--- src/rtl/pll_clk_supervisor_if.sv ---
// pll_clk_supervisor_if: signal bundle between the PLL clock supervisor and
// the logic that consumes its reset/ready/strobe outputs.
//   pll_locked  raw PLL lock (asynchronous to the core clock)
//   loss_clr    synchronous clear of lock_lost / loss_count
//   rst_out_n   registered core reset, active low
//   ready       supervisor is in RUN
//   en          one-cycle clock-enable strobes, one per channel
//   lock_lost   sticky lock-loss flag
//   loss_count  saturating lock-loss count
// master: drives pll_locked/loss_clr and observes the rest.
// slave:  the supervisor itself.
interface pll_clk_supervisor_if #(
    parameter int NUM_CH = 2,
    parameter int LOSS_W = 8
);
    logic              pll_locked;
    logic              loss_clr;
    logic              rst_out_n;
    logic              ready;
    logic [NUM_CH-1:0] en;
    logic              lock_lost;
    logic [LOSS_W-1:0] loss_count;

    modport master (
        output pll_locked, loss_clr,
        input  rst_out_n, ready, en, lock_lost, loss_count
    );

    modport slave (
        input  pll_locked, loss_clr,
        output rst_out_n, ready, en, lock_lost, loss_count
    );
endinterface

--- src/rtl/pll_clk_supervisor.sv ---
// pll_clk_supervisor: synchronises the PLL lock, sequences the core reset
// (WAIT_LOCK -> STABILISE -> RELEASE -> RUN), counts lock losses seen in RUN
// and produces NUM_CH divided clock-enable strobes while in RUN.
//   clock_in  core clock (PLL output)
//   resetn    asynchronous active-low reset
//   sup       pll_clk_supervisor_if slave modport (lock in, reset/ready/
//             strobes/loss status out)

// One strobe channel. run_nxt is the supervisor's next-cycle RUN indication,
// so en is registered and lines up with the cycles where ready is high.
module pll_clk_en_ch #(
    parameter int               CNT_W = 16,
    parameter logic [CNT_W-1:0] DIV   = CNT_W'(60)
) (
    input  logic clock_in,
    input  logic resetn,
    input  logic run_nxt,
    output logic en
);
    localparam logic             FAST = (DIV <= CNT_W'(1));
    localparam logic [CNT_W-1:0] LAST = DIV - CNT_W'(1);

    logic [CNT_W-1:0] c;
    logic             hit;

    // c holds the number of RUN cycles already elapsed (mod DIV) when the
    // next edge is evaluated, so the strobe lands in RUN cycle DIV.
    assign hit = FAST || (c == LAST);

    always_ff @(posedge clock_in or negedge resetn) begin
        if (!resetn) begin
            c  <= '0;
            en <= 1'b0;
        end else begin
            en <= run_nxt & hit;
            if (!run_nxt || hit) c <= '0;
            else                 c <= c + 1'b1;
        end
    end
endmodule

module pll_clk_supervisor #(
    parameter int                     NUM_CH      = 2,
    parameter int                     CNT_W       = 16,
    parameter logic [NUM_CH*CNT_W-1:0] DIVS       = {16'd60000, 16'd60},
    parameter int                     LOCK_STABLE = 256,
    parameter int                     RST_HOLD    = 16,
    parameter int                     LOSS_W      = 8
) (
    input  logic               clock_in,
    input  logic               resetn,
    pll_clk_supervisor_if.slave sup
);
    typedef enum logic [1:0] {WAIT_LOCK, STABILISE, RELEASE, RUN} state_t;

    // One counter serves both the stability window and the reset hold.
    localparam int             MAXC     = (LOCK_STABLE > RST_HOLD) ? LOCK_STABLE : RST_HOLD;
    localparam int             CW       = $clog2(MAXC + 1);
    localparam logic [CW-1:0]  STAB_END = CW'(LOCK_STABLE - 1);
    localparam logic [CW-1:0]  HOLD_END = CW'(RST_HOLD - 1);

    state_t            state, state_nxt;
    logic [CW-1:0]     cnt, cnt_nxt;
    logic [1:0]        sync;
    logic              lock_s;
    logic              rst_q, ready_q;
    logic              lost_q, lost_nxt;
    logic [LOSS_W-1:0] loss_q, loss_nxt;
    logic              run_nxt;

    assign lock_s = sync[1];

    always_ff @(posedge clock_in or negedge resetn) begin
        if (!resetn) begin
            sync    <= 2'b00;
            state   <= WAIT_LOCK;
            cnt     <= '0;
            rst_q   <= 1'b0;
            ready_q <= 1'b0;
            lost_q  <= 1'b0;
            loss_q  <= '0;
        end else begin
            sync    <= {sync[0], sup.pll_locked};
            state   <= state_nxt;
            cnt     <= cnt_nxt;
            // Outputs come from next-state so they change on the same edge
            // as the state itself.
            rst_q   <= (state_nxt == RELEASE) || (state_nxt == RUN);
            ready_q <= (state_nxt == RUN);
            lost_q  <= lost_nxt;
            loss_q  <= loss_nxt;
        end
    end

    always_comb begin
        state_nxt = state;
        cnt_nxt   = cnt;
        lost_nxt  = lost_q;
        loss_nxt  = loss_q;
        case (state)
            WAIT_LOCK: begin
                if (lock_s) begin
                    state_nxt = STABILISE;
                    cnt_nxt   = '0;
                end
            end
            STABILISE: begin
                if (!lock_s) begin
                    state_nxt = WAIT_LOCK;
                end else if (cnt == STAB_END) begin
                    state_nxt = RELEASE;
                    cnt_nxt   = '0;
                end else begin
                    cnt_nxt = cnt + 1'b1;
                end
            end
            RELEASE: begin
                if (!lock_s) begin
                    state_nxt = WAIT_LOCK;
                end else if (cnt == HOLD_END) begin
                    state_nxt = RUN;
                    cnt_nxt   = '0;
                end else begin
                    cnt_nxt = cnt + 1'b1;
                end
            end
            RUN: begin
                if (!lock_s) state_nxt = WAIT_LOCK;
            end
            default: state_nxt = WAIT_LOCK;
        endcase

        // A loss on the same cycle as a clear wins: flag set, count restarts at 1.
        if ((state == RUN) && !lock_s) begin
            lost_nxt = 1'b1;
            if (sup.loss_clr)   loss_nxt = LOSS_W'(1);
            else if (!(&loss_q)) loss_nxt = loss_q + 1'b1;
        end else if (sup.loss_clr) begin
            lost_nxt = 1'b0;
            loss_nxt = '0;
        end
    end

    assign run_nxt = (state_nxt == RUN);

    for (genvar i = 0; i < NUM_CH; i++) begin : g_ch
        pll_clk_en_ch #(
            .CNT_W (CNT_W),
            .DIV   (DIVS[i*CNT_W +: CNT_W])
        ) u_ch (
            .clock_in (clock_in),
            .resetn   (resetn),
            .run_nxt  (run_nxt),
            .en       (sup.en[i])
        );
    end

    assign sup.rst_out_n  = rst_q;
    assign sup.ready      = ready_q;
    assign sup.lock_lost  = lost_q;
    assign sup.loss_count = loss_q;
endmodule

--- src/flat_wrapper.sv ---
// flat-port wrapper written by rule: the top's interface ports become plain ports
module pll_clk_supervisor_flat 
#(
    parameter int                     NUM_CH      = 2,
    parameter int                     CNT_W       = 16,
    parameter logic [NUM_CH*CNT_W-1:0] DIVS       = {16'd60000, 16'd60},
    parameter int                     LOCK_STABLE = 256,
    parameter int                     RST_HOLD    = 16,
    parameter int                     LOSS_W      = 8
)
  (clock_in, resetn, sup_pll_locked, sup_loss_clr, sup_rst_out_n, sup_ready, sup_en, sup_lock_lost, sup_loss_count);
  pll_clk_supervisor_if #(.NUM_CH(NUM_CH), .LOSS_W(LOSS_W)) sup_i ();
  input  logic clock_in;
  input  logic resetn;
  input wire logic [$bits(sup_i.pll_locked)-1:0] sup_pll_locked;
  input wire logic [$bits(sup_i.loss_clr)-1:0] sup_loss_clr;
  output wire logic [$bits(sup_i.rst_out_n)-1:0] sup_rst_out_n;
  output wire logic [$bits(sup_i.ready)-1:0] sup_ready;
  output wire logic [$bits(sup_i.en)-1:0] sup_en;
  output wire logic [$bits(sup_i.lock_lost)-1:0] sup_lock_lost;
  output wire logic [$bits(sup_i.loss_count)-1:0] sup_loss_count;
  assign sup_i.pll_locked = sup_pll_locked;
  assign sup_i.loss_clr = sup_loss_clr;
  assign sup_rst_out_n = sup_i.rst_out_n;
  assign sup_ready = sup_i.ready;
  assign sup_en = sup_i.en;
  assign sup_lock_lost = sup_i.lock_lost;
  assign sup_loss_count = sup_i.loss_count;
  pll_clk_supervisor #(.NUM_CH(NUM_CH), .CNT_W(CNT_W), .DIVS(DIVS), .LOCK_STABLE(LOCK_STABLE), .RST_HOLD(RST_HOLD), .LOSS_W(LOSS_W)) u_core (.clock_in(clock_in), .resetn(resetn), .sup(sup_i));
endmodule
--- config.mk ---
export PLATFORM = ihp-sg13g2
export DESIGN_NAME = pll_clk_supervisor_flat
export DESIGN_NICKNAME = d
export VERILOG_FILES = /design/src/rtl/pll_clk_supervisor_if.sv /design/src/rtl/pll_clk_supervisor.sv /design/src/flat_wrapper.sv
export SDC_FILE = /design/constraint.sdc
export NUM_CORES = 1
export LEC_CHECK = 0
export ABC_CLOCK_PERIOD_IN_PS = 1100
export CORE_MARGIN = 20
export CORE_UTILIZATION = 55
export CTS_BUF_LIST = sg13g2_buf_4 sg13g2_buf_8
export DETAILED_ROUTE_END_ITERATION = 10
export DONT_BUFFER_PORTS = 1
export PLACE_DENSITY_LB_ADDON = 0.08
export SLEW_MARGIN = 20
export SYNTH_ARGS = -nofsm -noshare
export SYNTH_HDL_FRONTEND = slang
export SYNTH_SLANG_ARGS = --single-unit
--- constraint.sdc ---
create_clock -name clock_in -period 1.1 [get_ports clock_in]
set_input_delay 0.22 -clock clock_in [delete_from_list [all_inputs] [get_ports clock_in]]
set_output_delay 0.22 -clock clock_in [all_outputs]
set_load 0.02 [all_outputs]
======== Yosys cells after proc, flatten, opt, wreduce, memory -nomap -nowiden ========
Cells that the tools add are included.
storage, ports and cells
  register bits after elaboration ......... 58
  output and inout port bits .............. 13
  word-level logic and storage cells ...... 63
  input port bits ......................... 4
operators by class
  multiplexer cells ....................... 21
  $add $sub $neg .......................... 4
  eq/ne operators ......................... 13
  reductions and logical operators ........ 12
  bitwise gates (word level) .............. 2
operator list
  kind                                                                     number
  9-bit 2-to-1 mux                                                         5
  16-bit by 1-bit adder with 16-bit output (second input constant)         2
  16-bit 2-to-1 mux                                                        2
  8-bit 2-to-1 mux                                                         4
  9-bit case mux with 3 select lines                                       1
  16-bit equality test (second input constant)                             1
  16-bit by 6-bit equality test with 1-bit output (second input constant)  1
  2-bit 2-to-1 mux                                                         6
  9-bit by 1-bit adder with 9-bit output (second input constant)           1
  9-bit by 4-bit equality test with 1-bit output (second input constant)   1
  9-bit by 8-bit equality test with 1-bit output (second input constant)   1
  8-bit by 1-bit adder with 8-bit output (second input constant)           1
  2-bit equality test (second input constant)                              4
  2-bit case mux with 4 select lines                                       1
  8-bit AND reduction                                                      1
  2-bit by 1-bit != test with 1-bit output (second input constant)         3
  4-bit AND reduction                                                      1
  1-bit logical OR                                                         3
  3-bit nonzero test                                                       1
  1-bit AND                                                                2
  2-bit by 1-bit equality test with 1-bit output (second input constant)   1
  1-bit zero test                                                          2
  2-bit zero test                                                          1
  1-bit 2-to-1 mux                                                         2
  4 further kinds                                                          4

======== Logic depth before layout (Yosys ltp) ========
Gate-level depths: netlist of the first run.
  depth in word-level cells ............... 8
  depth in mapped cells ................... 7

======== Cells and area by module ========
Synthesis of the first run repeated with hierarchy kept, for this count alone.
unflattened totals
  cell total of the unflattened synthesis .. 303
  area, all modules ....................... 5321.5 um2
by module, submodules not included
  module                               area each (um2)  cells an instance  instances
  pll_clk_supervisor                   2193.5           134                1
  pll_clk_en_ch (u_core.g_ch[0].u_ch)  1622.1           85                 1
  pll_clk_en_ch (u_core.g_ch[1].u_ch)  1506.0           84                 1

======== Worst setup path before layout of the first run ========
Ideal clock, no wire load.
  path kind ............................... register to register
  start ................................... register u_core.cnt[0]
  end ..................................... register u_core.g_ch[1].u_ch.c[10]
  arrival ................................. 1.110 ns
  stages on the path, launching flop included .. 7
  library setup time ...................... 0.116 ns
  clock period less this slack ............ 1.226 ns
  path slack .............................. -0.126 ns
  cell sequence ........................... dfrbpq_1 -> and4_1 -> buf_8 -> nand4_1 -> a221oi_1 -> buf_2 -> and2_1
on the way
  longest elaborated chain between the ends .. 8
ends and longest elaborated chain
  what                                                                                                                     RTL line                                              RTL
  from (decl)                                                                                                              pll_clk_supervisor.sv:63                              logic [CW-1:0] cnt, cnt_nxt;
  from (signal assigned)                                                                                                   pll_clk_supervisor.sv:85                              cnt <= cnt_nxt;
  9-bit by 4-bit equality test with 1-bit output / 9-bit by 8-bit equality test with 1-bit output (equally long branches)  pll_clk_supervisor.sv:120, pll_clk_supervisor.sv:110
  2-bit 2-to-1 mux, on equally long branches                                                                               pll_clk_supervisor.sv:120, pll_clk_supervisor.sv:110
  2-bit 2-to-1 mux, on equally long branches                                                                               pll_clk_supervisor.sv:118, pll_clk_supervisor.sv:108
  2-bit case mux with 4 select lines *                                                                                     pll_clk_supervisor.sv:100                             case (state)
  2-bit equality test *                                                                                                    pll_clk_supervisor.sv:144                             assign run_nxt = (state_nxt == RUN);
  1-bit zero test *                                                                                                        pll_clk_supervisor.sv:36                              if (!run_nxt || hit) c <= '0;
  1-bit logical OR *                                                                                                       pll_clk_supervisor.sv:36
  16-bit 2-to-1 mux *                                                                                                      pll_clk_supervisor.sv:36
  to (signal assigned)                                                                                                     pll_clk_supervisor.sv:37                              else c <= c + 1'b1;
  to (decl)                                                                                                                pll_clk_supervisor.sv:23                              logic [CNT_W-1:0] c;
Every way passes the cells marked *; elsewhere a longest branch is shown, timed or not.
A chain may end at the register's enable or synchronous reset.

======== Worst setup path in the final report of the first run ========
  start ................................... register u_core.cnt[1]
  end ..................................... register u_core.g_ch[1].u_ch.c[5]
The elaborated chain is that of the path after synthesis.

==> summary.md, run 1 <==
| Metric | Value |
|---|---|
| Final period util | `99.5%` |
| Violated checks | `negative hold slack, max-fanout violations` |
| CP cell instances | `and4_1, nand4_1, a221oi_1, buf_2, buf_2, nor2b_1` |
| Longest Clk Path Bufs | `2` |
| Reg clk slew, reported paths | `0.03 ns` |
| Synth unique cells | `27` |
| WS Path Type | `reg2reg` |
| GRT Overall Usage | `6.06%` |
| WL final | `8.08 mm` |
| # rows | `25` |
| HP Class | `in2async` |
| Layout overhead on the synthesized area | `20.4%` |
| GPL Wtd Cong | `0.513` |
| Largest net degree at the start of global routing | `58` |
| # Taps | `0` |
| Clock Tree Root | `buf_4` |
| Syn_nets | `312` |
| Worst reg2reg path endpoint | `u_core.g_ch[1].u_ch.c[5]` |
| Synthesized area | `5260 sq um` |
| Synth Warn # | `1` |
| Vias | `2368` |
| Initial antenna violation count | `0` |
| # fillers | `437` |
| 1st-iter DRT viols | `141` |
| Clock latency on the worst-skew pair | `0.33 ns` |
| Detailed Place HPWL | `5.51 mm` |
| Critical path's most frequent cell | `buf_2` |
| Register area | `2800 sq um` |
| Post-route cell area | `6330 sq um` |
| Fin crit period | `1.09 ns` |
| Delay-heaviest family, CP | `simple AND/OR/NAND/NOR gates` |
| Antenna Violating Nets Remaining | `0` |
| CP startpoint kind | `flop` |
| Ports | `17` |
| DRC | `0` |
| Register area share after synthesis | `53.1%` |
| Max Fclk | `914 MHz` |
| Clock H-tree levels | `4` |
| Total CTS buffers | `17` |
| Crit-path slowest cell | `dfrbpq_2` |
| Via-to-Cell Ratio | `5.95` |
| Initial Util | `57.1%` |
| Die height | `138 microns` |
| PD cells | `740 nW/um^2` |
| RSZ-0062 raised after global routing | `yes` |
| Slew headroom | `76.6%` |
| Grt total ovfl | `0` |
| Register bit count reported by yosys | `57` |
| Status | `complete, but fails checks` |
| Final setup viols | `0` |
| Die Footprint | `19000 sq um` |
| Max incr delay on CP | `0.18 ns` |
| Share of layout cells above drive strength 1 | `10.6%` |
| Pre-antenna DRT Iters | `4` |
| Max-fanout violation count | `2` |
| Mapped Avg Cell Area | `17.1 sq um` |
| First-pass GRT wire length | `13.2 mm` |
| Routed len/inst | `20.3 microns` |
| Leakage Power | `216 nW` |
| Port Buffers | `0` |
| Number of global-route vias before repair | `2412` |
| Multi-input gate area | `2290 sq um` |
| Util after Layout | `68.8%` |
| CTS tree | `built` |
| Worst-Margin Slew | `0.586 ns` |
| Worst vdd ir | `10.2 mV` |
| Slew Limit Fails | `0` |
| Die width | `138 microns` |
| Crit-path max FO | `3` |
| CP endpoint kind | `flop` |
| Max cap viols | `0` |
| Crit path buffers/inverters | `2` |
| Final nets | `389` |
| Cell Area, Placed | `5620 sq um` |
| Ys flop type | `dfrbpq_1` |
| Critical path required time | `1.31 ns` |
| CP arrival | `1.30 ns` |
| CTS sink cnt | `57` |
| Final Skew | `0.00767 ns` |
| Hold Vio Cnt, Final | `4` |
| Hold WS | `-0.00306 ns` |
| Power Total | `4.68 mW` |
| Synthesized instance count | `308` |
| Core area | `9210 sq um` |
| FF-to-FF setup slack | `0.006 ns` |
| R2R cell count | `6` |
| Worst r2r src | `u_core.cnt[1]` |
| Diodes inserted | `0` |
-- per-layer routing --
metal / track usage, % / share of wire (%) / routed length, microns
Metal3: 10.0 / 45 / 3600
Metal2: 14.8 / 55 / 4410
Metal5: 0 / 0 / 0
Metal4: 0 / 0.89 / 72
-- cells in the final DEF, fill, tap and decap left out, types with 5 or more instances in the layout --
| cell | n |
|---|---|
| buf_1 | 56 |
| nor2_1 | 31 |
| buf_8 | 19 |
| inv_1 | 35 |
| xor2_1 | 9 |
| a221oi_1 | 5 |
| xnor2_1 | 19 |
| a21oi_1 | 14 |
| nor3_2 | 5 |
| nand2b_1 | 5 |
| nor3_1 | 15 |
| buf_2 | 7 |
| nor2b_1 | 8 |
| nand2_1 | 11 |
| o21ai_1 | 8 |
| nor4_1 | 13 |
| and2_1 | 17 |
| dfrbpq_1 | 55 |
| nand3_1 | 14 |
| nand4_1 | 14 |
-- sequential cells by signal, summed over array words and instances (netlist names) --
name                   flops
u_core.sup.loss_count      8
u_core.sup.ready           1
u_core.g_ch.u_ch.c        32
u_core.cnt                 9
u_core.sup.rst_out_n       1
u_core.state               1
u_core.sync                2
u_core.sup.lock_lost       1
u_core.g_ch.u_ch.en        2
-- final cells by class --
cell class / count / area share, %
multi-input cells: 215 / 36.2
flip-flops and latches: 57 / 44.2
clock inverters: 15 / 1.29
repair buffers: 73 / 10.3
clock buffers: 17 / 6.19
inverters: 21 / 1.89
-- stage by stage --
stage | worst slack (ns) | cells | TNS, ns | hold WS [ns]
6_report | 0.00559 | 398 | 0 | -0.00306
5_1_grt | -0.0763 | 398 | -0.803 | 0.00202
4_1_cts | 0.000462 | 393 | 0 | 0.00363
3_5_place_dp | -0.0128 | 357 | -0.0544 | 0.186
3_3_place_gp | 0.0123 | 357 | 0 | 0.187
2_1_floorplan | -0.0534 | 308 | -0.534 | 0.184
-- power breakdown --
| group | total [mW] | switching [mW] | internal (mW) |
|---|---|---|---|
| logic | 0.0779 | 0.0475 | 0.0304 |
| registers | 2.83 | 0.00579 | 2.83 |
| clock network | 1.77 | 0.639 | 1.13 |
| total | 4.68 | 0.693 | 3.99 |
-- cell usage after synthesis, drive strengths merged, types with 4 or more instances --
cell type	n	area [sq um]
nand2b	5	45.4
buf	15	131
inv	21	114
nor4	16	174
and4	4	58.1
xnor2	19	276
dfrbpq	57	2790
or3	4	50.8
nand3	14	127
nand4	14	152
nand2	11	79.8
nor2	31	225
and2	17	154
o21ai	8	72.6
a21oi	14	127
a221oi	5	72.6
mux2	4	72.6
xor2	9	131
nor2b	8	72.6
nor3	20	181
a21o	5	63.5
-- worst max-delay path by stage --
stage | start | end | slack, ns | cells past startpoint
floorplan | u_core.cnt[1] | u_core.g_ch[1].u_ch.c[10] | -0.05 | 6
global placement | u_core.cnt[1] | u_core.g_ch[1].u_ch.c[5] | 0.01 | 6
finish | u_core.cnt[1] | u_core.g_ch[1].u_ch.c[5] | 0.006 | 6
CTS | u_core.cnt[3] | u_core.g_ch[1].u_ch.c[8] | 0.0005 | 6
detailed placement | u_core.g_ch[1].u_ch.c[13] | u_core.g_ch[1].u_ch.c[10] | -0.01 | 6
global route | u_core.cnt[0] | u_core.g_ch[1].u_ch.c[5] | -0.08 | 6
-- cell families after synthesis --
logic type | Yosys count | share of synthesized area [%]
XOR/XNOR | 28 | 7.73
multiplexers | 4 | 1.38
flip-flops | 57 | 53.1
buffers and inverters | 36 | 4.66
AO/OA/AOI/OAI | 34 | 6.79
AND/OR/NAND/NOR | 149 | 26.4
-- timing repair --
item | 4_1_cts | 5_1_grt
pin swaps | 0 | 10
hold buffers | 2 | 2
endpoints found under the hold margin | 5 | 22
setup endpoints to repair | 17 | 30
setup buffers | 2 | 3
resized for setup | 4 | 20
Power figures use the tool's default switching activity.
==> inputs of run 2 (changes only) <==
Settings changed: SYNTH_HIERARCHICAL from default to 1.
==> summary.md, run 2 <==
| Metric | Value |
|---|---|
| Die Footprint | `19100 sq um` |
| Reg clk slew, reported paths | `0.03 ns` |
| Hold WS | `0.000560 ns` |
| Final nets | `387` |
| Worst vdd ir | `8.59 mV` |
| Worst r2r src | `u_core/cnt[5]` |
| Worst reg2reg path endpoint | `u_core/g_ch[0].u_ch/c[5]` |
| Syn_nets | `307` |
| Slew Limit Fails | `0` |
| Most frequent cells in the layout | `59 x buf_1, 52 x dfrbpq_1, 31 x nor2_2, 21 x inv_1, 21 x xnor2_1` |
| Worst Setup EP | `u_core/g_ch[0].u_ch/c[5]` |
| Diodes inserted | `0` |
| Slew headroom | `77.2%` |
| Register bit count reported by yosys | `57` |
| GRT Overall Usage | `6.23%` |
| Final Skew | `0.00346 ns` |
| Area leader, netlist | `dfrbpq_1` |
| CP endpoint kind | `flop` |
| Max Fclk | `844 MHz` |
| # Taps | `0` |
| Clock H-tree levels | `4` |
| Core area | `9250 sq um` |
| Clock Tree Root | `buf_4` |
| Worst-Margin Slew | `0.571 ns` |
| # rows | `25` |
| Biggest register | `u_core/g_ch.u_ch/c` |
| Die height | `138 microns` |
| Antenna Violating Nets Remaining | `0` |
| Most common cell in the synthesized netlist | `dfrbpq_1` |
| Layout overhead on the synthesized area | `19.3%` |
| Routed len/inst | `21.2 microns` |
| Post-route cell area | `6350 sq um` |
| Ports | `17` |
| Max cap viols | `0` |
| RSZ-0062 raised after global routing | `yes` |
| Via-to-Cell Ratio | `6.04` |
| GPL Wtd Cong | `0.479` |
| Pre-antenna DRT Iters | `4` |
| Port Buffers | `0` |
| Longest Clk Path Bufs | `2` |
| Leakage Power | `214 nW` |
| CP arrival | `1.39 ns` |
| Cell Area, Placed | `5650 sq um` |
| WL final | `8.22 mm` |
| Die width | `138 microns` |
| Total CTS buffers | `17` |
| Status | `complete, but fails checks` |
| Hold Vio Cnt, Final | `0` |
| WS Path Type | `reg2reg` |
| HP Class | `in2async` |
| CTS tree | `built` |
| First-pass GRT wire length | `13.7 mm` |
| Ys flop type | `dfrbpq_1` |
| Synthesized instance count | `303` |
| Crit-path max FO | `8` |
| Share of layout cells above drive strength 1 | `19.8%` |
| R2R cell count | `8` |
| # fillers | `455` |
| Synthesized area | `5320 sq um` |
| Critical path required time | `1.31 ns` |
| Clock latency on the worst-skew pair | `0.32 ns` |
| FF-to-FF setup slack | `-0.08 ns` |
| Post-synth top cells | `57 x dfrbpq_1, 38 x nor2_1, 21 x xnor2_1, 19 x nand2_1, 16 x nand3_1` |
| Max reg flops | `32` |
| Largest net degree at the start of global routing | `58` |
| Crit path from | `u_core/cnt[5]` |
| 1st-iter DRT viols | `129` |
| CTS sink cnt | `57` |
| Vias | `2343` |
| Setup slack after layout | `-0.0850 ns` |
| Register area share after synthesis | `52.5%` |
| CP startpoint kind | `flop` |
| Synth unique cells | `31` |
| PD cells | `728 nW/um^2` |
| Leading cell type in the layout, fill and taps excluded | `buf_1` |
| Initial antenna violation count | `0` |
| Fin crit period | `1.18 ns` |
| Yosys top cell area share | `52.5%` |
| Detailed Place HPWL | `5.57 mm` |
| Synth Warn # | `6` |
| Power Total | `4.63 mW` |
| Number of global-route vias before repair | `2400` |
| Area contributors post-synth | `dfrbpq_1 52%, xnor2_1 5.7%, nor2_1 5.2%, and4_1 2.7%, nand3_1 2.7%` |
| Violated checks | `max-fanout violations, negative setup slack` |
| Max-fanout violation count | `2` |
| Grt total ovfl | `0` |
| Setup_tns | `-1.61 ns` |
| Final setup viols | `30` |
| DRC | `0` |
| Final period util | `108%` |
| Dpl ws | `-0.0609 ns` |
| Mapped Avg Cell Area | `17.6 sq um` |
| Initial Util | `57.5%` |
## run 2: changes by cell type after synthesis, moves of 6 or more
cell	change
nor2_2	+10
nor3_1	-7
nor2_1	+7
and4_1	+6
and2_1	-13
inv_1	-6
nand2_1	+8
nor2b_1	-6
## run 2: power breakdown
part / switching (mW) / internal, mW / total, mW
combinational: 0.0412 / 0.0270 / 0.0682
clock: 0.607 / 1.11 / 1.72
sequential: 0.0104 / 2.83 / 2.84
total: 0.658 / 3.97 / 4.63
## run 2: area by class of cell
cell class                      instances  area [sq um]  share of cell area, %
Sequential cell                        57          2800                   44.1
Multi-Input combinational cell        218          2390                   37.6
Timing Repair Buffer                   74           646                   10.2
Clock buffer                           17           392                   6.17
Inverter                               15          83.5                   1.31
Clock inverter                          7          38.1                  0.600
## run 2: cells by family after synthesis
group,after synthesis,share of synthesized area (%)
AOI/OAI and AO/OA,34,6.44
xor gates and xnor gates,30,8.18
buffers and inverters,28,4.94
DFF,57,52.5
and+or+nand+nor,154,28.0
## run 2: worst min path at each step
stage	to	slack [ns]	depth (start not counted)
2_1_floorplan	u_core/sync[1]	0.18	0
3_5_place_dp	u_core/sync[1]	0.21	0
3_3_place_gp	u_core/sync[1]	0.21	0
6_report	u_core/g_ch[1].u_ch/c[2]	0.0006	0
5_1_grt	u_core/g_ch[1].u_ch/c[2]	0.01	0
4_1_cts	u_core/g_ch[0].u_ch/c[5]	0.005	0
## run 2: timing repair
item,CTS,global route
endpoints found under the hold margin,10,21
gates resized for setup,2,33
endpoints found under the setup margin,29,39
hold buffers,3,1
pin swaps,1,34
setup buffers,8,2
## run 2: stage by stage
stage,cells,util (%)
global placement,351,61.0
CTS,386,66.9
floorplan,303,-
global route,388,68.6
detailed placement,351,61.0
finish,388,68.6
## run 2: per-layer routing
metal | track usage, % | up-vias | routed length, microns
Metal1 | - | 1275 | -
Metal2 | 16.4 | 1042 | 4590
Metal3 | 9.41 | 24 | 3520
Metal4 | 0 | 2 | 92
Metal5 | 0 | - | 13
## run 2: critical path, stage by stage (launching register included)
cell and delay (ns):
dfrbpq_2 0.19, nor4_2 0.14, nand3_1 0.12, nand2b_2 0.15, a21oi_2 0.12, buf_1 0.10, o21ai_1 0.07, buf_4 0.13
nor2_2 0.06
